This design was run with modified .lib files in place of the original ASAP7 PDK's. Gate delays, capacitances and power were changed (see the excerpt below), so these are not the results of the original ASAP7. The PDK's .lef, .gds and wire RC files are unchanged.

[src/rtl/r2fft_tribuf_pkg.sv]
// rtl/r2fft_tribuf_pkg.sv - shared phase constants, bank roles and sequencer state for the FFT tri-buffer ring
package r2fft_tribuf_pkg;

  localparam logic [1:0] PHASE_0 = 2'd0;
  localparam logic [1:0] PHASE_1 = 2'd1;
  localparam logic [1:0] PHASE_2 = 2'd2;

  // Role a bank plays in a given phase; the bus muxes key their selects off these.
  typedef enum logic [1:0] {
    MODE_INPUT = 2'd0,
    MODE_FFT   = 2'd1,
    MODE_DMA   = 2'd2
  } tribuf_mode_t;

  typedef enum logic [2:0] {
    IDLE   = 3'd0,
    WAIT   = 3'd1,
    SWAP   = 3'd2,
    LAUNCH = 3'd3,
    DRAIN  = 3'd4
  } tribuf_state_t;

  function automatic logic [1:0] next_phase(input logic [1:0] phase);
    return (phase == PHASE_2) ? PHASE_0 : phase + 2'd1;
  endfunction

endpackage

[src/rtl/tribuf_phase_ctrl.sv]
// rtl/tribuf_phase_ctrl.sv - rotates the input/FFT/DMA bank roles and launches the FFT and DMA engines
module tribuf_phase_ctrl
  import r2fft_tribuf_pkg::*;
#(
  parameter int FFT_N = 10,
  parameter int CNT_W = 16
) (
  input  logic             clk,
  input  logic             rst,
  input  logic             enable,
  output logic             istream_ready,
  input  logic             istream_done,
  output logic             fft_start,
  input  logic             fft_done,
  output logic             dma_start,
  input  logic             dma_done,
  output logic [1:0]       tribuf_status,
  output logic             busy,
  output logic [CNT_W-1:0] frame_count,
  output logic [CNT_W-1:0] overrun_count
);

  localparam logic [CNT_W-1:0] CNT_ONE = {{(CNT_W-1){1'b0}}, 1'b1};

  // FFT_N only sizes frame bookkeeping at the integration level; nothing here depends on it.
  if (FFT_N < 1) begin : g_fft_n_invalid
  end

  tribuf_state_t state;

  logic in_full;
  logic fft_busy;
  logic dma_busy;
  logic fft_valid;
  logic dma_valid;

  logic in_accept;
  logic in_overrun;
  logic in_full_eff;
  logic units_idle_eff;

  // Events arriving this cycle count toward the rotate/drain decisions so a
  // rotation lands one cycle after the last blocking event.
  always_comb begin
    in_accept      = istream_done & istream_ready;
    in_overrun     = istream_done & ~istream_ready;
    in_full_eff    = in_full | in_accept;
    units_idle_eff = ~(fft_busy & ~fft_done) & ~(dma_busy & ~dma_done);
  end

  assign busy = fft_busy | dma_busy;

  always_ff @(posedge clk) begin
    if (rst) begin
      state         <= IDLE;
      tribuf_status <= PHASE_0;
      istream_ready <= 1'b0;
      fft_start     <= 1'b0;
      dma_start     <= 1'b0;
      frame_count   <= '0;
      overrun_count <= '0;
      in_full       <= 1'b0;
      fft_busy      <= 1'b0;
      dma_busy      <= 1'b0;
      fft_valid     <= 1'b0;
      dma_valid     <= 1'b0;
    end else begin
      fft_start <= 1'b0;
      dma_start <= 1'b0;

      // A done in the same cycle as its own start is dropped; stray dones clear nothing.
      if (fft_start)     fft_busy <= 1'b1;
      else if (fft_done) fft_busy <= 1'b0;
      if (dma_start)     dma_busy <= 1'b1;
      else if (dma_done) dma_busy <= 1'b0;

      if (in_accept) begin
        in_full       <= 1'b1;
        istream_ready <= 1'b0;
      end

      if (in_overrun && overrun_count != '1)
        overrun_count <= overrun_count + CNT_ONE;

      case (state)
        IDLE: begin
          if (enable) state <= LAUNCH;
        end
        WAIT: begin
          if (in_full_eff && units_idle_eff) begin
            state <= SWAP;
          end else if (!enable && !in_full_eff) begin
            state         <= DRAIN;
            istream_ready <= 1'b0;
          end
        end
        SWAP: begin
          tribuf_status <= next_phase(tribuf_status);
          dma_valid     <= fft_valid;
          fft_valid     <= 1'b1;
          in_full       <= 1'b0;
          frame_count   <= frame_count + CNT_ONE;
          // Starts are registered here so they are high during LAUNCH; the
          // FFT bank always holds fresh input after a swap.
          fft_start     <= 1'b1;
          dma_start     <= fft_valid;
          state         <= LAUNCH;
        end
        LAUNCH: begin
          istream_ready <= 1'b1;
          state         <= WAIT;
        end
        DRAIN: begin
          if (units_idle_eff) state <= IDLE;
        end
        default: state <= IDLE;
      endcase
    end
  end

endmodule

[config.mk]
export PLATFORM = asap7
export DESIGN_NAME = tribuf_phase_ctrl
export DESIGN_NICKNAME = d
export VERILOG_FILES = /design/src/rtl/r2fft_tribuf_pkg.sv /design/src/rtl/tribuf_phase_ctrl.sv
export SDC_FILE = /design/constraint.sdc
export NUM_CORES = 1
export LEC_CHECK = 0
export BUFFER_PORTS_ARGS = -buffer_cell BUFx3_ASAP7_75t_R
export CAP_MARGIN = 25
export CELL_PAD_IN_SITES_DETAIL_PLACEMENT = 0
export CELL_PAD_IN_SITES_GLOBAL_PLACEMENT = 2
export CORE_MARGIN = 1.2
export CORE_UTILIZATION = 32
export CORNER = WC
export DETAILED_ROUTE_END_ITERATION = 12
export PLACE_DENSITY = 0.81
export RECOVER_POWER = 50
export SLEW_MARGIN = 0
export SYNTH_ARGS = -nofsm -noshare
export SYNTH_HDL_FRONTEND = slang
export SYNTH_SLANG_ARGS = --single-unit
export WC_NLDM_LIB_FILES = /design/modified/asap7sc7p5t_AO_RVT_SS_nldm_211120.lib /design/modified/asap7sc7p5t_INVBUF_RVT_SS_nldm_220122.lib /design/modified/asap7sc7p5t_OA_RVT_SS_nldm_211120.lib /design/modified/asap7sc7p5t_SIMPLE_RVT_SS_nldm_211120.lib /design/modified/asap7sc7p5t_SEQ_RVT_SS_nldm_220123.lib
[constraint.sdc]
# times in ps, capacitances in fF
create_clock -name clk -period 415 [get_ports clk]
set_clock_uncertainty 20 [all_clocks]
set_input_delay 20.75 -clock clk [delete_from_list [all_inputs] [get_ports clk]]
set_output_delay 20.75 -clock clk [all_outputs]
set_load 1 [all_outputs]
[asap7_excerpts/config.mk]
# Excerpt of asap7/config.mk
# A value set with ?= is a default, which the design's own settings replace.
export DONT_USE_CELLS          = *x1p*_ASAP7* *xp*_ASAP7*
export DONT_USE_CELLS          += SDF* ICG*
export MIN_ROUTING_LAYER       ?= M2
export MIN_CLK_ROUTING_LAYER   ?= M4
export MAX_ROUTING_LAYER       ?= M7
[asap7_excerpts/tech.lef]
# Excerpt of asap7/lef/asap7_tech_1x_201209.lef
LAYER M2
  TYPE ROUTING ;
  DIRECTION HORIZONTAL ;
  WIDTH 0.018 ;
  PITCH 0.045 0.036 ;
END M2
LAYER M3
  TYPE ROUTING ;
  DIRECTION VERTICAL ;
  PITCH 0.036 ;
  WIDTH 0.018 ;
END M3
LAYER M4
  TYPE ROUTING ;
  DIRECTION HORIZONTAL ;
  PITCH 0.048 ;
  WIDTH 0.024 ;
END M4
LAYER M5
  TYPE ROUTING ;
  DIRECTION VERTICAL ;
  PITCH 0.048 ;
  WIDTH 0.024 ;
END M5
LAYER M6
  TYPE ROUTING ;
  DIRECTION HORIZONTAL ;
  PITCH 0.064 ;
  WIDTH 0.032 ;
END M6
LAYER M7
  TYPE ROUTING ;
  DIRECTION VERTICAL ;
  PITCH 0.064 ;
  WIDTH 0.032 ;
  TYPE ROUTING ;
  DIRECTION VERTICAL ;
END M7
# Excerpt of asap7/lef/asap7sc7p5t_28_R_1x_220121a.lef
SITE asap7sc7p5t
  CLASS CORE ;
  SIZE 0.054 BY 0.270 ;
END asap7sc7p5t
[asap7_excerpts/setRC.tcl]
# Excerpt of asap7/setRC.tcl
# kohm/um and fF/um, for estimates until the routed wires are extracted.
set_layer_rc -layer M2 -resistance 4.62311E-02 -capacitance 1.84542E-01
set_layer_rc -layer M3 -resistance 3.63251E-02 -capacitance 1.53955E-01
set_layer_rc -layer M4 -resistance 2.03083E-02 -capacitance 1.89434E-01
set_layer_rc -layer M5 -resistance 1.93005E-02 -capacitance 1.71593E-01
set_layer_rc -layer M6 -resistance 1.18619E-02 -capacitance 1.76146E-01
set_layer_rc -layer M7 -resistance 1.25311E-02 -capacitance 1.47030E-01
set_wire_rc -signal -resistance 3.23151E-02 -capacitance 1.73323E-01
set_wire_rc -clock -resistance 5.13971E-02 -capacitance 1.44549E-01
[asap7_excerpts/modified/cells.lib]
/* Modified .lib (not the original ASAP7 values) */
/* Excerpt of the modified library that the flow read. It holds, for a selection of cell families,
   the type with the most instances after synthesis (run 1). Some cells of the worst setup path
   after layout (run 1) are included. Some of that path's arcs have their delay table, with only the
   index points near the path's slews and loads. Where several tables fit an arc's edges, the
   slowest sets its delay; tables that set no delay on this path are left out. The other tables are
   samples, cut to their first index points. All files have the units and conditions of the first.
   Other cells, attributes and tables are omitted. */
/* /design/modified/asap7sc7p5t_AO_RVT_SS_nldm_211120.lib (modified) */
library (asap7sc7p5t_AO_RVT_SS_nldm_211120) {
  delay_model : table_lookup;
  capacitive_load_unit (1,ff);
  leakage_power_unit : "1pW";
  time_unit : "1ps";
  voltage_unit : "1V";
  nom_voltage : 0.63;
  lu_table_template (delay_template_7x7_x1) {
    variable_1 : input_net_transition;
    variable_2 : total_output_net_capacitance;
  }
  cell (AO21x1_ASAP7_75t_R) {
    area : 0.08748;
    leakage_power () {
      value : 1180.72;
    }
    pin (Y) {
      direction : output;
      function : "(A1 * A2) + (B)";
      max_capacitance : 46.08;
      timing () {
        related_pin : "A2";
        timing_sense : positive_unate;
        timing_type : combinational;
        cell_rise (delay_template_7x7_x1) {
          index_1 ("40, 80");
          index_2 ("1.44, 2.88");
          values ( \
            "53.6757, 66.5735", \
            "63.8779, 77.0087" \
          );
        }
      }
    }
    pin (A1) {
      direction : input;
      capacitance : 0.504216;
    }
    pin (A2) {
      direction : input;
      capacitance : 0.517687;
    }
    pin (B) {
      direction : input;
      capacitance : 0.518558;
    }
  }
}
/* /design/modified/asap7sc7p5t_INVBUF_RVT_SS_nldm_220122.lib (modified) */
library (asap7sc7p5t_INVBUF_RVT_SS_nldm_211120) {
  lu_table_template (delay_template_7x7_x1) {
    variable_1 : input_net_transition;
    variable_2 : total_output_net_capacitance;
  }
  power_lut_template (power_template_7x7_x1) {
    variable_1 : input_transition_time;
    variable_2 : total_output_net_capacitance;
  }
  cell (BUFx2_ASAP7_75t_R) {
    area : 0.0729;
    leakage_power () {
      value : 1810.46;
    }
    pin (Y) {
      direction : output;
      function : "A";
      max_capacitance : 92.16;
      timing () {
        related_pin : "A";
        timing_sense : positive_unate;
        timing_type : combinational;
        cell_rise (delay_template_7x7_x1) {
          index_1 ("5, 10, 20");
          index_2 ("1.44, 2.88, 5.76");
          values ( \
            "17.085, 20.7934, 27.5558", \
            "18.4129, 22.1379, 28.8308", \
            "20.9279, 24.6193, 31.3879" \
          );
        }
      }
      internal_power () {
        related_pin : "A";
        rise_power (power_template_7x7_x1) {
          index_1 ("5, 10");
          index_2 ("1.44, 2.88");
          values ( \
            "0.205401, 0.214756", \
            "0.202562, 0.211603" \
          );
        }
      }
    }
    pin (A) {
      direction : input;
      capacitance : 0.501435;
    }
  }
  cell (INVx1_ASAP7_75t_R) {
    area : 0.04374;
    leakage_power () {
      value : 473.796;
    }
    pin (Y) {
      direction : output;
      function : "!A";
      max_capacitance : 46.08;
      timing () {
        related_pin : "A";
        timing_sense : negative_unate;
        timing_type : combinational;
        cell_rise (delay_template_7x7_x1) {
          index_1 ("5, 10");
          index_2 ("0.72, 1.44, 2.88");
          values ( \
            "11.3271, 16.6706, 27.2217", \
            "13.3443, 18.7246, 29.2879" \
          );
        }
      }
      internal_power () {
        related_pin : "A";
        rise_power (power_template_7x7_x1) {
          index_1 ("5, 10, 20");
          index_2 ("0.72, 1.44, 2.88");
          values ( \
            "0.13423, 0.136302, 0.137775", \
            "0.130393, 0.133346, 0.135083", \
            "0.125996, 0.128038, 0.130214" \
          );
        }
      }
    }
    pin (A) {
      direction : input;
      capacitance : 0.410924;
    }
  }
}
/* /design/modified/asap7sc7p5t_OA_RVT_SS_nldm_211120.lib (modified) */
library (asap7sc7p5t_OA_RVT_SS_nldm_211120) {
  lu_table_template (delay_template_7x7_x1) {
    variable_1 : input_net_transition;
    variable_2 : total_output_net_capacitance;
  }
  cell (OAI21x1_ASAP7_75t_R) {
    area : 0.11664;
    leakage_power () {
      value : 1050.07;
    }
    pin (Y) {
      direction : output;
      function : "(!A1 * !A2) + (!B)";
      max_capacitance : 46.08;
      timing () {
        related_pin : "A1";
        timing_sense : negative_unate;
        timing_type : combinational;
        cell_rise (delay_template_7x7_x1) {
          index_1 ("5, 10");
          index_2 ("0.72, 1.44");
          values ( \
            "12.9964, 17.0179", \
            "14.2097, 18.2121" \
          );
        }
      }
    }
    pin (A1) {
      direction : input;
      capacitance : 0.750615;
    }
    pin (A2) {
      direction : input;
      capacitance : 0.638288;
    }
    pin (B) {
      direction : input;
      capacitance : 0.852319;
    }
  }
}
/* /design/modified/asap7sc7p5t_SIMPLE_RVT_SS_nldm_211120.lib (modified) */
library (asap7sc7p5t_SIMPLE_RVT_SS_nldm_211120) {
  lu_table_template (delay_template_7x7_x1) {
    variable_1 : input_net_transition;
    variable_2 : total_output_net_capacitance;
  }
  cell (AND2x2_ASAP7_75t_R) {
    area : 0.08748;
    pin (Y) {
      direction : output;
      function : "(A * B)";
      max_capacitance : 92.16;
      timing () {
        related_pin : "B";
        timing_sense : positive_unate;
        timing_type : combinational;
        cell_fall (delay_template_7x7_x1) {
          index_1 ("10, 20");
          index_2 ("1.44, 2.88");
          values ( \
            "20.792, 24.0373", \
            "23.2589, 26.5025" \
          );
        }
      }
    }
    pin (A) {
      direction : input;
      capacitance : 0.331147;
    }
    pin (B) {
      direction : input;
      capacitance : 0.362887;
    }
  }
  cell (AND3x1_ASAP7_75t_R) {
    area : 0.08748;
    leakage_power () {
      value : 1251.47;
    }
    pin (Y) {
      direction : output;
      function : "(A * B * C)";
      max_capacitance : 46.08;
    }
    pin (A) {
      direction : input;
      capacitance : 0.406014;
    }
    pin (B) {
      direction : input;
      capacitance : 0.378238;
    }
    pin (C) {
      direction : input;
      capacitance : 0.377654;
    }
  }
  cell (NAND2x1_ASAP7_75t_R) {
    area : 0.08748;
    leakage_power () {
      value : 693.532;
    }
    pin (Y) {
      direction : output;
      function : "(!A) + (!B)";
      max_capacitance : 46.08;
      timing () {
        related_pin : "A";
        timing_sense : negative_unate;
        timing_type : combinational;
        cell_rise (delay_template_7x7_x1) {
          index_1 ("5, 10");
          index_2 ("0.72, 1.44, 2.88");
          values ( \
            "17.6626, 23.2631, 34.2282", \
            "19.6026, 25.2513, 36.2619" \
          );
        }
      }
    }
    pin (A) {
      direction : input;
      capacitance : 0.887903;
    }
    pin (B) {
      direction : input;
      capacitance : 0.887466;
    }
  }
  cell (NOR2x1_ASAP7_75t_R) {
    area : 0.08748;
    leakage_power () {
      value : 797.993;
    }
    pin (Y) {
      direction : output;
      function : "(!A * !B)";
      max_capacitance : 46.08;
    }
    pin (A) {
      direction : input;
      capacitance : 0.874391;
    }
    pin (B) {
      direction : input;
      capacitance : 0.888758;
    }
  }
  cell (NOR3x2_ASAP7_75t_R) {
    area : 0.2916;
    pin (Y) {
      direction : output;
      function : "(!A * !B * !C)";
      max_capacitance : 92.16;
      timing () {
        related_pin : "B";
        timing_sense : negative_unate;
        timing_type : combinational;
        cell_rise (delay_template_7x7_x1) {
          index_1 ("20, 40, 80, 160");
          index_2 ("2.88, 5.76");
          values ( \
            "29.9468, 40.8336", \
            "35.1272, 46.4481", \
            "41.4846, 55.1074", \
            "48.3379, 66.001" \
          );
        }
      }
    }
    pin (A) {
      direction : input;
      capacitance : 2.3282;
    }
    pin (B) {
      direction : input;
      capacitance : 2.26621;
    }
    pin (C) {
      direction : input;
      capacitance : 2.0834;
    }
  }
  cell (OR3x1_ASAP7_75t_R) {
    area : 0.08748;
    leakage_power () {
      value : 1033.5;
    }
    pin (Y) {
      direction : output;
      function : "(A) + (B) + (C)";
      max_capacitance : 46.08;
    }
    pin (A) {
      direction : input;
      capacitance : 0.36795;
    }
    pin (B) {
      direction : input;
      capacitance : 0.342305;
    }
    pin (C) {
      direction : input;
      capacitance : 0.342654;
    }
  }
  cell (OR5x2_ASAP7_75t_R) {
    area : 0.13122;
    pin (Y) {
      direction : output;
      function : "(A) + (B) + (C) + (D) + (E)";
      max_capacitance : 92.16;
      timing () {
        related_pin : "E";
        timing_sense : positive_unate;
        timing_type : combinational;
        cell_fall (delay_template_7x7_x1) {
          index_1 ("20, 40, 80, 160");
          index_2 ("1.44, 2.88, 5.76");
          values ( \
            "77.2192, 84.2229, 95.0833", \
            "79.895, 86.9073, 97.7373", \
            "84.2926, 91.3045, 102.103", \
            "90.5434, 97.733, 108.744" \
          );
        }
      }
    }
    pin (A) {
      direction : input;
      capacitance : 0.323193;
    }
    pin (B) {
      direction : input;
      capacitance : 0.289489;
    }
    pin (C) {
      direction : input;
      capacitance : 0.288382;
    }
    pin (D) {
      direction : input;
      capacitance : 0.289953;
    }
    pin (E) {
      direction : input;
      capacitance : 0.315249;
    }
  }
  cell (XNOR2x2_ASAP7_75t_R) {
    area : 0.16038;
    leakage_power () {
      value : 1672.78;
    }
    pin (Y) {
      direction : output;
      function : "(A * B) + (!A * !B)";
      max_capacitance : 92.16;
      timing () {
        related_pin : "B";
        timing_sense : negative_unate;
        timing_type : combinational;
        when : "!A";
        cell_fall (delay_template_7x7_x1) {
          index_1 ("20, 40");
          index_2 ("1.44, 2.88, 5.76");
          values ( \
            "61.5467, 67.7045, 77.6531", \
            "67.5019, 73.6699, 83.609" \
          );
        }
      }
    }
    pin (A) {
      direction : input;
      capacitance : 0.793928;
    }
    pin (B) {
      direction : input;
      capacitance : 0.755736;
    }
  }
}
/* /design/modified/asap7sc7p5t_SEQ_RVT_SS_nldm_220123.lib (modified) */
library (asap7sc7p5t_SEQ_RVT_SS_nldm_220123) {
  lu_table_template (delay_template_7x7) {
    variable_1 : input_net_transition;
    variable_2 : total_output_net_capacitance;
  }
  power_lut_template (passive_power_template_7x1) {
    variable_1 : input_transition_time;
  }
  cell (DFFHQNx1_ASAP7_75t_R) {
    area : 0.2916;
    leakage_power () {
      value : 1668.57;
    }
    pin (QN) {
      direction : output;
      function : "IQN";
      max_capacitance : 46.08;
      timing () {
        related_pin : "CLK";
        timing_sense : non_unate;
        timing_type : rising_edge;
        cell_fall (delay_template_7x7) {
          index_1 ("20, 40, 80");
          index_2 ("0.72, 1.44, 2.88");
          values ( \
            "80.325, 89.2932, 103.421", \
            "87.7031, 96.667, 110.798", \
            "99.1936, 108.148, 122.273" \
          );
        }
      }
    }
    pin (CLK) {
      direction : input;
      capacitance : 0.317113;
      internal_power () {
        when : "(!D * !QN)";
        fall_power (passive_power_template_7x1) {
          index_1 ("5, 10");
          values ( \
            "0.613771, 0.610911" \
          );
        }
      }
    }
    pin (D) {
      direction : input;
      capacitance : 0.372555;
    }
    ff (IQN,IQNN) {
      clocked_on : "CLK";
      next_state : "!D";
    }
  }
}
(results with the modified .lib)
# [Use of the excerpt's cells after synthesis (run 1)]
[synth_cells_by_type] lib_cell="INVx1" n=45 area_um2=1.968
[synth_cells_by_type] lib_cell="DFFHQNx1" n=44 area_um2=12.830
[synth_cells_by_type] lib_cell="BUFx2" n=24 area_um2=1.750
[synth_cells_by_type] lib_cell="AND3x1" n=19 area_um2=1.662
[synth_cells_by_type] lib_cell="OR3x1" n=17 area_um2=1.487
[synth_cells_by_type] lib_cell="NAND2x1" n=13 area_um2=1.137
[synth_cells_by_type] lib_cell="AND2x2" n=12 area_um2=1.050
[synth_cells_by_type] lib_cell="XNOR2x2" n=9 area_um2=1.443
[synth_cells_by_type] lib_cell="OAI21x1" n=9 area_um2=1.050
[synth_cells_by_type] lib_cell="AO21x1" n=9 area_um2=0.787
[synth_cells_by_type] lib_cell="NOR2x1" n=7 area_um2=0.612
[synth_cells_by_type] lib_cell="NOR3x2" n=1 area_um2=0.292
[synth_cells_by_type] lib_cell="OR5x2" n=1 area_um2=0.131
[synth_cells_by_type] lib_cell="types not in the excerpt (13)" n=46 area_um2=5.322
[synth_cells_by_type] lib_cell="total" n=256 area_um2=31.522

# [Cell delays on the worst setup path of the routed design (run 1)]
# With extracted wires. A load is pins plus wire; the timer also models wire resistance, so a delay can differ from the table's value at that load.
[layout_launch] kind="register -> register" launch_clk_at_ps=51.5
[layout_path_arcs] lib_cell="DFFHQNx1" arc="CLK->QN" edge_in_out="rise->fall" input_wire_delay_ps=0.0 in_slew_ps=34.9 load_fF=2.02 cell_delay_ps=100.4 t_out_ps=151.9
[layout_path_arcs] lib_cell="OR5x2" arc="E->Y" edge_in_out="fall->fall" input_wire_delay_ps=0.1 in_slew_ps=50.7 load_fF=3.92 cell_delay_ps=91.7 t_out_ps=243.7
[layout_path_arcs] lib_cell="NOR3x2" arc="B->Y" edge_in_out="fall->rise" input_wire_delay_ps=0.8 in_slew_ps=41.4 load_fF=3.63 cell_delay_ps=38.2 t_out_ps=282.7
[layout_path_arcs] lib_cell="AO21x1" arc="A2->Y" edge_in_out="rise->rise" input_wire_delay_ps=0.3 in_slew_ps=59.5 load_fF=1.53 cell_delay_ps=59.5 t_out_ps=342.4
[layout_path_arcs] lib_cell="XNOR2x2" arc="B->Y" edge_in_out="rise->fall" input_wire_delay_ps=0.1 in_slew_ps=39.5 load_fF=0.40 cell_delay_ps=62.9 t_out_ps=405.4
[layout_path_arcs] lib_cell="AND2x2" arc="B->Y" edge_in_out="fall->fall" input_wire_delay_ps=0.0 in_slew_ps=15.0 load_fF=0.40 cell_delay_ps=19.7 t_out_ps=425.2
[layout_path_end] arrival_ps=425.2 t_required_ps=446.4 setup_slack_ps=21.2

(results with the modified .lib)
==> results.sh, run 1 <==
export IMPL_ir_worst_vdd_uv=2164
export IMPL_hold_path_class="primary input to flip-flop"
export IMPL_coreArea_um2=96.05
export IMPL_layout_nets=316
export IMPL_die_area_um2=151.9
export IMPL_h_tree_depth=2
export IMPL_critical_path_arrival_ps=425
export IMPL_die_h_um=12.33
export IMPL_wl_m4_um=43
export IMPL_syn2layout_area_growth_pct=19.52
export IMPL_yosys_area_top_type_share_pct=40.70
export IMPL_maxCapViolCount=0
export IMPL_synth_comb_area_leader="simple AND/OR/NAND/NOR gates"
export IMPL_post_route_min_period_ps=393.8
export IMPL_final_antenna_net_count=0
export IMPL_tightestPinTransition_ps=130.3
export IMPL_rsz0062_at_grt="false"
export IMPL_report_final_slew_viol_count=0
export IMPL_gp_congestion=0.5283
export IMPL_avgSynthCellArea_um2=0.1231
export IMPL_ys_seq_elements=44
export IMPL_fmax_mhz=2540
export IMPL_wl_m2_um=251
export IMPL_ys_types=26
export IMPL_netlist_area_um2=31.52
export IMPL_worst_hold_slack_ps=5.668
export IMPL_synth_adder_area_share_pct=0
export IMPL_final_hold_violation_count=0
export IMPL_cts_root_buf="BUFx2"
export IMPL_synth_compound_area_share_pct=13.88
export IMPL_synth_area_leaders="DFFHQNx1 41%, INVx1 6.2%, BUFx2 5.6%"
export IMPL_powerDensity_nw_per_um2=6502
export IMPL_netlist_instances=256
export IMPL_utilization_pct=39.22
export IMPL_synthTopCellsByCount="45 x INVx1, 44 x DFFHQNx1, 24 x BUFx2"
export IMPL_grt_usage_pct=4.648
export IMPL_start_util_pct=32.82
export IMPL_cts_resized=0
export IMPL_ys_async_sr_fraction_pct=0
export IMPL_grt_pass1_vias=2084
export IMPL_grt_max_degree=20
export IMPL_overflow=0
export IMPL_yosys_area_share_xor_xnor_pct=5.689
export IMPL_grt_pass1_wl_um=930
export IMPL_leakage_nw=372.5
export IMPL_critPathKind="flip-flop to flip-flop"
export IMPL_post_drt_wl_per_cell_um=1.483
export IMPL_final_cells=383
export IMPL_postCtsSetupRepairBufs=0
export IMPL_cts_sinks=44
export IMPL_drive_gt1_share_pct=39.55
export IMPL_critPathRequiredTime_ps=446
export IMPL_fp_row_count=36
export IMPL_drt_iter0_drc=16
export IMPL_dr_wl_m3_um=248
export IMPL_io_buffers=43
export IMPL_viasPerCell=5.608
export IMPL_start_kind="flip-flop"
export IMPL_slew_headroom_pct=59.27
export IMPL_clockBufferDepth=2
export IMPL_fp_dieW_um=12.33
export IMPL_critPathMaxFanout=6
export IMPL_ys_seq_area_share_pct=40.70
export IMPL_clock_latency_ps=52
export IMPL_cts_tree="done"
export IMPL_ys_flop_type="DFFHQNx1"
export IMPL_dp_cells=360
export IMPL_finalSetupTns_ps=0
export IMPL_ys_warn_count=1
export IMPL_timing_final_crit_share_pct=94.88
export IMPL_antenna_cells=0
export IMPL_cp_slowest_cell="DFFHQNx1"
export IMPL_drc_errors=0
export IMPL_synthSimpleGateAreaFrac_pct=26.64
export IMPL_num_io_pins=44
export IMPL_path_cells="OR5x2 > NOR3x2 > AO21x1 > XNOR2x2 > AND2x2"
export IMPL_dr_pass1_iters=2
export IMPL_hpwl_um=422.4
export IMPL_end_kind="flip-flop"
export IMPL_nFillCells=517
export IMPL_cts_buffers=5
export IMPL_drt_total_wl_um=568
export IMPL_vias=2148
export IMPL_clk_pin_slew_ps=37
export IMPL_max_stage_delay_ps=100
export IMPL_hold_buffers=15
export IMPL_finalSetupViolCount=0
export IMPL_outcome="finished clean"
export IMPL_synth_fp_nets=262
export IMPL_yosysMostFrequentCell="INVx1"
export IMPL_yosys_area_top_type="DFFHQNx1"
## metal layers
| layer | part of all wire (%) | vias to the layer above | global-route usage, % |
|---|---|---|---|
| M6 | 0 | 0 | 0 |
| M2 | 44 | 1106 | 10.50 |
| M3 | 44 | 90 | 8.743 |
| M7 | 0 | - | 0 |
| M5 | 4.2 | 0 | 1.548 |
| M4 | 7.6 | 28 | 2.028 |
| M1 | - | 924 | - |
## power breakdown
group / total [mW] / internal [mW] / leakage, nW / switching [mW]
clock network: 0.0492 / 0.0236 / 7.95 / 0.0255
logic: 0.0463 / 0.0291 / 305 / 0.0169
registers: 0.149 / 0.147 / 59.5 / 0.00290
total: 0.245 / 0.199 / 373 / 0.0454
## worst max-delay path: cells and delay by family, from the launching register on
family	cells	cell delay [ps]
XOR/XNOR	1	63
AND/OR/NAND/NOR	3	150
flip-flops	1	100
AO/OA/AOI/OAI	1	59
## cell families after synthesis
family          Yosys count
xor+xnor                 11
compound gates           38
flops                    44
buf+inv                  73
simple gates             90
## placed cells by master (no fill, tap or decap)
master,Yosys,routed
AND2x2,12,12
NAND2x1,13,13
OR5x2,1,1
OR5x1,3,3
OR4x1,12,12
NOR2x1,7,7
NOR3x2,1,1
AOI21x1,2,2
INVx3,0,1
AO21x1,9,9
XNOR2x2,9,9
DFFHQNx1,44,44
INVx1,45,45
AND4x1,1,1
AOI211x1,4,4
OAI22x1,1,1
OR3x1,17,17
AND3x1,19,19
BUFx2,24,71
XNOR2x1,2,2
BUFx3,3,11
OA211x2,6,6
OAI21x1,9,9
OA21x2,6,6
OR2x2,4,4
OA33x2,1,1
## worst paths after layout
kind | from | depth (start not counted) | slack (ps) | to
setup / recovery | overrun_count[13]$_SDFFE_PP0P_ | 5 | 21 | overrun_count[0]$_SDFFE_PP0P_
hold / removal | rst | 5 | 6 | fft_busy$_SDFFE_PP0P_
setup reg to reg | overrun_count[13]$_SDFFE_PP0P_ | 5 | 21 | overrun_count[0]$_SDFFE_PP0P_
hold reg to reg | fft_valid$_SDFFE_PP0P_ | 1 | 68 | fft_valid$_SDFFE_PP0P_
## stage by stage
stage                     setup WS (ps)  area [um2]  power, mW
after floorplan                   1.457       31.52     0.1876
after global placement            29.68       36.48     0.1993
after detailed placement          24.74       36.48     0.1993
after CTS                         21.94       38.19     0.2476
after global routing              6.878       37.67     0.2515
final                             21.25       37.67     0.2450
## sequential cells by signal (all words and copies together), names as in the netlist
name and flops:
overrun_count 16, in_full 1, tribuf_status 2, fft_valid 1
dma_busy 1, fft_start 1, istream_ready 1, fft_busy 1
state 3, frame_count 16, dma_start 1
## layout make-up
class | instances | area [um2] | area share (%)
well taps | 72 | 2.100 | 5.573
multi-input cells | 139 | 14.57 | 38.66
clock buffers | 7 | 0.5395 | 1.432
clock inverters | 1 | 0.07290 | 0.1935
repair buffers | 75 | 5.599 | 14.86
flip-flops and latches | 44 | 12.83 | 34.06
inverters | 45 | 1.968 | 5.224
No activity file was read; power rests on OpenSTA's default activity.
==> inputs of run 2 (changes only) <==
CAP_MARGIN = not set   (was 25)
CORE_UTILIZATION = 35   (was 32)
PLACE_DENSITY = 0.84   (was 0.81)
clock period = 370 ps   (was 415 ps; I/O delays follow)
(results with the modified .lib)
==> run 2 against run 1 <==
  * The run now ends with negative setup slack unresolved
  * Sequential share of layout area shrank 2.0 points
  * Non-clock buffer count grew 31
  * Combinational power grew 29%
  * Cell count grew 7.0%
  * Critical path depth grew 1
  * First-iteration DRC count grew to 2.8 times the previous value
  * Clock-buffer cell count shrank 1
  * Sequential power grew 12%
  * Largest cell class unchanged
  * Highest routed layer unchanged
==> results.sh, run 2 (synthesis results as in run 1) <==
export IMPL_clock_latency_ps=52
export IMPL_tightestPinTransition_ps=82.98
export IMPL_drt_total_wl_um=588
export IMPL_hpwl_um=438.8
export IMPL_syn2layout_area_growth_pct=26.97
export IMPL_outcome="complete, but fails checks"
export IMPL_critPathMaxFanout=5
export IMPL_timing_final_crit_share_pct=101.8
export IMPL_hold_path_class="primary input to flip-flop"
export IMPL_coreArea_um2=86.26
export IMPL_fp_row_count=34
export IMPL_critPathRequiredTime_ps=383
export IMPL_violations="negative setup slack"
export IMPL_final_cell_mix="88 x BUFx2, 45 x INVx1, 44 x DFFHQNx1"
export IMPL_viasPerCell=5.737
export IMPL_critPathTopFamily="simple AND/OR/NAND/NOR gates"
export IMPL_worst_hold_slack_ps=17.61
export IMPL_grt_max_degree=25
export IMPL_clkPwrFrac_pct=18.6
export IMPL_gp_congestion=0.5498
export IMPL_die_h_um=11.89
export IMPL_vias=2352
export IMPL_cts_root_buf="BUFx2"
export IMPL_sw_frac_of_total_pct=18.64
export IMPL_p_seq_share_pct=60.0
export IMPL_power_total_mw=0.2788
export IMPL_powerDensity_nw_per_um2=6967
export IMPL_h_tree_depth=2
export IMPL_post_route_min_period_ps=376.6
export IMPL_critical_path_arrival_ps=390
export IMPL_post_drt_wl_per_cell_um=1.434
export IMPL_report_final_slew_viol_count=0
export IMPL_final_cells=410
export IMPL_grt_usage_pct=5.243
export IMPL_slew_headroom_pct=74.07
export IMPL_rsz0062_at_grt="true"
export IMPL_cp_slowest_cell="DFFHQNx1"
export IMPL_mostFrequentLayoutCell="BUFx2"
export IMPL_drc_errors=0
export IMPL_cts_sinks=44
export IMPL_cts_tree="done"
export IMPL_cts_buffers=5
export IMPL_antenna_cells=0
export IMPL_ff2ff_setup_slack_ps=-7
export IMPL_final_hold_violation_count=0
export IMPL_finalSetupViolCount=2
export IMPL_overflow=0
export IMPL_drt_iter0_drc=45
export IMPL_final_antenna_net_count=0
export IMPL_nFillCells=489
export IMPL_critPathKind="flip-flop to flip-flop"
export IMPL_dr_pass1_iters=2
export IMPL_cp_num_buf_inv=1
export IMPL_maxCapViolCount=0
export IMPL_ir_worst_vdd_uv=1969
export IMPL_grt_pass1_wl_um=970
export IMPL_clockBufferDepth=2
export IMPL_fp_dieW_um=11.89
export IMPL_end_kind="flip-flop"
export IMPL_path_cells="OR3x1 > OR5x1 > BUFx3 > OR3x1 > XNOR2x2 > AND2x2"
export IMPL_die_area_um2=141.4
export IMPL_start_util_pct=36.55
export IMPL_max_stage_delay_ps=92
export IMPL_worst_slack_ps=-6.568
export IMPL_start_kind="flip-flop"
export IMPL_path_common_cell="OR3x1"
export IMPL_layout_nets=347
export IMPL_leakage_nw=430.3
export IMPL_top_regs="frame_count x16, overrun_count x16, state x3"
export IMPL_finalSetupTns_ps=-7.162
export IMPL_fmax_mhz=2656
export IMPL_dp_cells=379
export IMPL_num_io_pins=44
export IMPL_clk_pin_slew_ps=35
export IMPL_power_switching_mw=0.05199
export IMPL_io_buffers=43
export IMPL_drive_gt1_share_pct=45.03
export IMPL_grt_pass1_vias=2218
export IMPL_p_int_mw=0.2264
export IMPL_p_comb_share_pct=21.4
run 2: cell types whose count changed in the layout (fill, tap and decap cells not counted), sizes merged:
cell  change
BUF      +30
INV       +1
run 2: path summary, 6_finish.rpt:
check,startpoint,to,depth (start not counted)
setup / recovery,frame_count[0]$_SDFFE_PP0P_,frame_count[6]$_SDFFE_PP0P_,6
hold / removal,rst,dma_busy$_SDFFE_PP0P_,6
setup reg to reg,frame_count[0]$_SDFFE_PP0P_,frame_count[6]$_SDFFE_PP0P_,6
hold reg to reg,frame_count[11]$_SDFFE_PP0P_,frame_count[11]$_SDFFE_PP0P_,2
run 2: per-layer routing:
layer | wire length [um] | track usage (%)
M3 | 264 | 9.660
M5 | 21 | 1.694
M7 | 0 | 0
M4 | 51 | 2.302
M6 | 0 | 0
M2 | 250 | 12.05
run 2: layout make-up:
type,count,area (um2),area share (%)
sequential,44,12.83,32.06
clock inverter,2,0.1166,0.2914
clock buffer,6,0.4811,1.202
multi-input combinational,139,14.57,36.39
inverter,45,1.983,4.954
timing repair buffer,106,8.063,20.15
tap,68,1.983,4.954
run 2: power by group through the flow:
| stage | Clock (mW) | Sequential (mW) | Combinational, mW |
|---|---|---|---|
| after floorplan | 0 | 0.175 | 0.0356 |
| after global placement | 0 | 0.173 | 0.0532 |
| after detailed placement | 0 | 0.173 | 0.0533 |
| after CTS | 0.0536 | 0.167 | 0.0587 |
| after global routing | 0.0563 | 0.167 | 0.0622 |
| final | 0.0520 | 0.167 | 0.0595 |
run 2: worst register-to-register path, stage delays in order, from the launching register on:
cell and delay [ps]:
DFFHQNx1 92, OR3x1 47, OR5x1 68, BUFx3 27, OR3x1 38, XNOR2x2 47, AND2x2 19
run 2: through the flow:
step / setup slack (ps) / util, % / area [um2]
2_1_floorplan: -32.58 / - / 31.57
3_3_place_gp: -9.116 / 44.19 / 38.11
3_5_place_dp: -13.93 / 44.19 / 38.11
4_1_cts: -3.325 / 46.42 / 40.04
5_1_grt: -16.64 / 46.40 / 40.02
6_report: -6.568 / 46.40 / 40.02
run 2: repair_timing:
item / 4_1_cts / 5_1_grt
gates resized for setup: 1 / 0
hold buffers: 16 / 0
setup buffers: 2 / 5
setup endpoints to repair: 11 / 17
hold endpoints to repair: 12 / 0
pin swaps: 5 / 9
gates cloned: 0 / 0
==> inputs of run 3 (changes only) <==
CELL_PAD_IN_SITES_DETAIL_PLACEMENT = not set   (was 0)
CELL_PAD_IN_SITES_GLOBAL_PLACEMENT = not set   (was 2)
CORE_UTILIZATION = 50   (was 35)
PLACE_DENSITY = 0.78   (was 0.84)
(results with the modified .lib)
==> run 3 against run 2 <==
  * The run still ends with negative setup slack unresolved
  * Cell area fell by 2.0%
  * Non-clock buffer count fell by 3
  * Critical path depth fell by 1
  * Highest routed layer unchanged
==> results.sh, run 3 (synthesis results as in run 1) <==
export IMPL_top_regs="frame_count x16, overrun_count x16, state x3"
export IMPL_overflow=0
export IMPL_final_hold_violation_count=0
export IMPL_finalSetupViolCount=4
export IMPL_post_drt_wl_per_cell_um=1.434
export IMPL_grt_pass1_vias=2275
export IMPL_critical_path_arrival_ps=404
export IMPL_clock_latency_ps=50
export IMPL_drt_iter0_drc=38
export IMPL_clockBufferDepth=2
export IMPL_drive_gt1_share_pct=44.35
export IMPL_finalSetupTns_ps=-8.761
export IMPL_grt_usage_pct=6.548
export IMPL_viasPerCell=5.885
export IMPL_final_cells=392
export IMPL_tightestPinTransition_ps=83.98
export IMPL_ir_worst_vdd_uv=2093
export IMPL_maxCapViolCount=0
export IMPL_multi_input_area_um2=14.57
export IMPL_hpwl_um=428.3
export IMPL_regArea_um2=12.83
export IMPL_end_kind="flip-flop"
export IMPL_layout_nets=344
export IMPL_io_buffers=43
export IMPL_critPathRequiredTime_ps=399
export IMPL_critPathMaxFanout=6
export IMPL_dr_pass1_iters=3
export IMPL_cts_sinks=44
export IMPL_report_final_slew_viol_count=0
export IMPL_grt_max_degree=20
export IMPL_clk_pin_slew_ps=31
export IMPL_grt_pass1_wl_um=955
export IMPL_coreArea_um2=59.60
export IMPL_vias=2307
export IMPL_cts_resized=0
export IMPL_placed_area_um2=37.56
export IMPL_mostFrequentLayoutCell="BUFx2"
export IMPL_rsz0062_at_grt="true"
export IMPL_cts_tree="done"
export IMPL_critPathKind="flip-flop to flip-flop"
export IMPL_die_area_um2=106.9
export IMPL_timing_final_crit_share_pct=101.3
export IMPL_h_tree_depth=2
export IMPL_final_antenna_net_count=0
export IMPL_start_util_pct=52.89
export IMPL_nFillCells=348
export IMPL_dp_cells=364
export IMPL_outcome="complete, but fails checks"
export IMPL_start_kind="flip-flop"
export IMPL_drt_total_wl_um=562
export IMPL_post_route_min_period_ps=374.7
export IMPL_cts_buffers=5
export IMPL_stdcell_area_um2=39.21
export IMPL_fp_row_count=28
export IMPL_leakage_nw=421.5
export IMPL_die_h_um=10.34
export IMPL_violations="negative setup slack"
export IMPL_drc_errors=0
export IMPL_powerDensity_nw_per_um2=6796
export IMPL_num_io_pins=44
export IMPL_worst_slack_ps=-4.690
export IMPL_cts_root_buf="BUFx2"
export IMPL_hold_path_class="primary input to flip-flop"
export IMPL_syn2layout_area_growth_pct=24.38
export IMPL_slew_headroom_pct=73.76
export IMPL_final_cell_mix="90 x BUFx2, 44 x INVx1, 44 x DFFHQNx1"
export IMPL_antenna_cells=0
export IMPL_fmax_mhz=2669
export IMPL_fp_dieW_um=10.34
export IMPL_gp_congestion=0.5412
-- run 3: changes by cell type in the layout (fill, tap and decap cells not counted), sizes merged --
| cell | before | now |
|---|---|---|
| INV | 47 | 45 |
| BUF | 112 | 108 |
-- run 3: report_power, final --
part / internal (mW) / switching (mW)
registers: 0.165 / 0.00277
clock network: 0.0165 / 0.0248
logic: 0.0369 / 0.0204
-- run 3: routing by layer --
layer	GRT usage, %	up-vias	routed length [um]
M1	-	977	-
M2	14.70	1187	230
M3	13.01	121	272
M4	2.455	22	44
M5	1.542	0	14
M6	0	0	0
M7	0	-	0
-- run 3: final cells by class --
type | count | area share (%)
timing repair buffer | 103 | 19.97
tap | 56 | 4.165
clock buffer | 5 | 0.9297
inverter | 45 | 5.058
multi-input combinational | 139 | 37.15
sequential | 44 | 32.73
-- run 3: path summary, 6_finish.rpt --
check                                 start                            end  slack [ps]  cells after the start
max reg2reg  overrun_count[13]$_SDFFE_PP0P_  overrun_count[0]$_SDFFE_PP0P_          -5                      5
max          overrun_count[13]$_SDFFE_PP0P_  overrun_count[0]$_SDFFE_PP0P_          -5                      5
min reg2reg          fft_valid$_SDFFE_PP0P_         fft_valid$_SDFFE_PP0P_          66                      1
min                                     rst          dma_busy$_SDFFE_PP0P_           7                      5
-- run 3: worst max-delay path, cell delays in order, from the launching register on --
cell	delay (ps)
DFFHQNx1	89
OR5x2	90
NOR3x2	38
AO21x1	55
XNOR2x2	62
AND2x2	20
-- run 3: timing repair --
item,CTS,global route
setup buffers,4,6
setup endpoints to repair,12,10
hold endpoints to repair,12,0
hold buffers,13,0
pin swaps,2,2
-- run 3: through the flow --
stage,setup slack [ps],power [mW],hold slack [ps],util [%]
global placement,-17.87,0.2264,29.22,63.01
detailed placement,-22.54,0.2268,29.46,63.01
finish,-4.690,0.2664,7.390,65.78
CTS,1.980,0.2670,4.893,65.70
floorplan,-32.58,0.2105,-7.740,-
global route,-13.59,0.2730,5.589,65.78
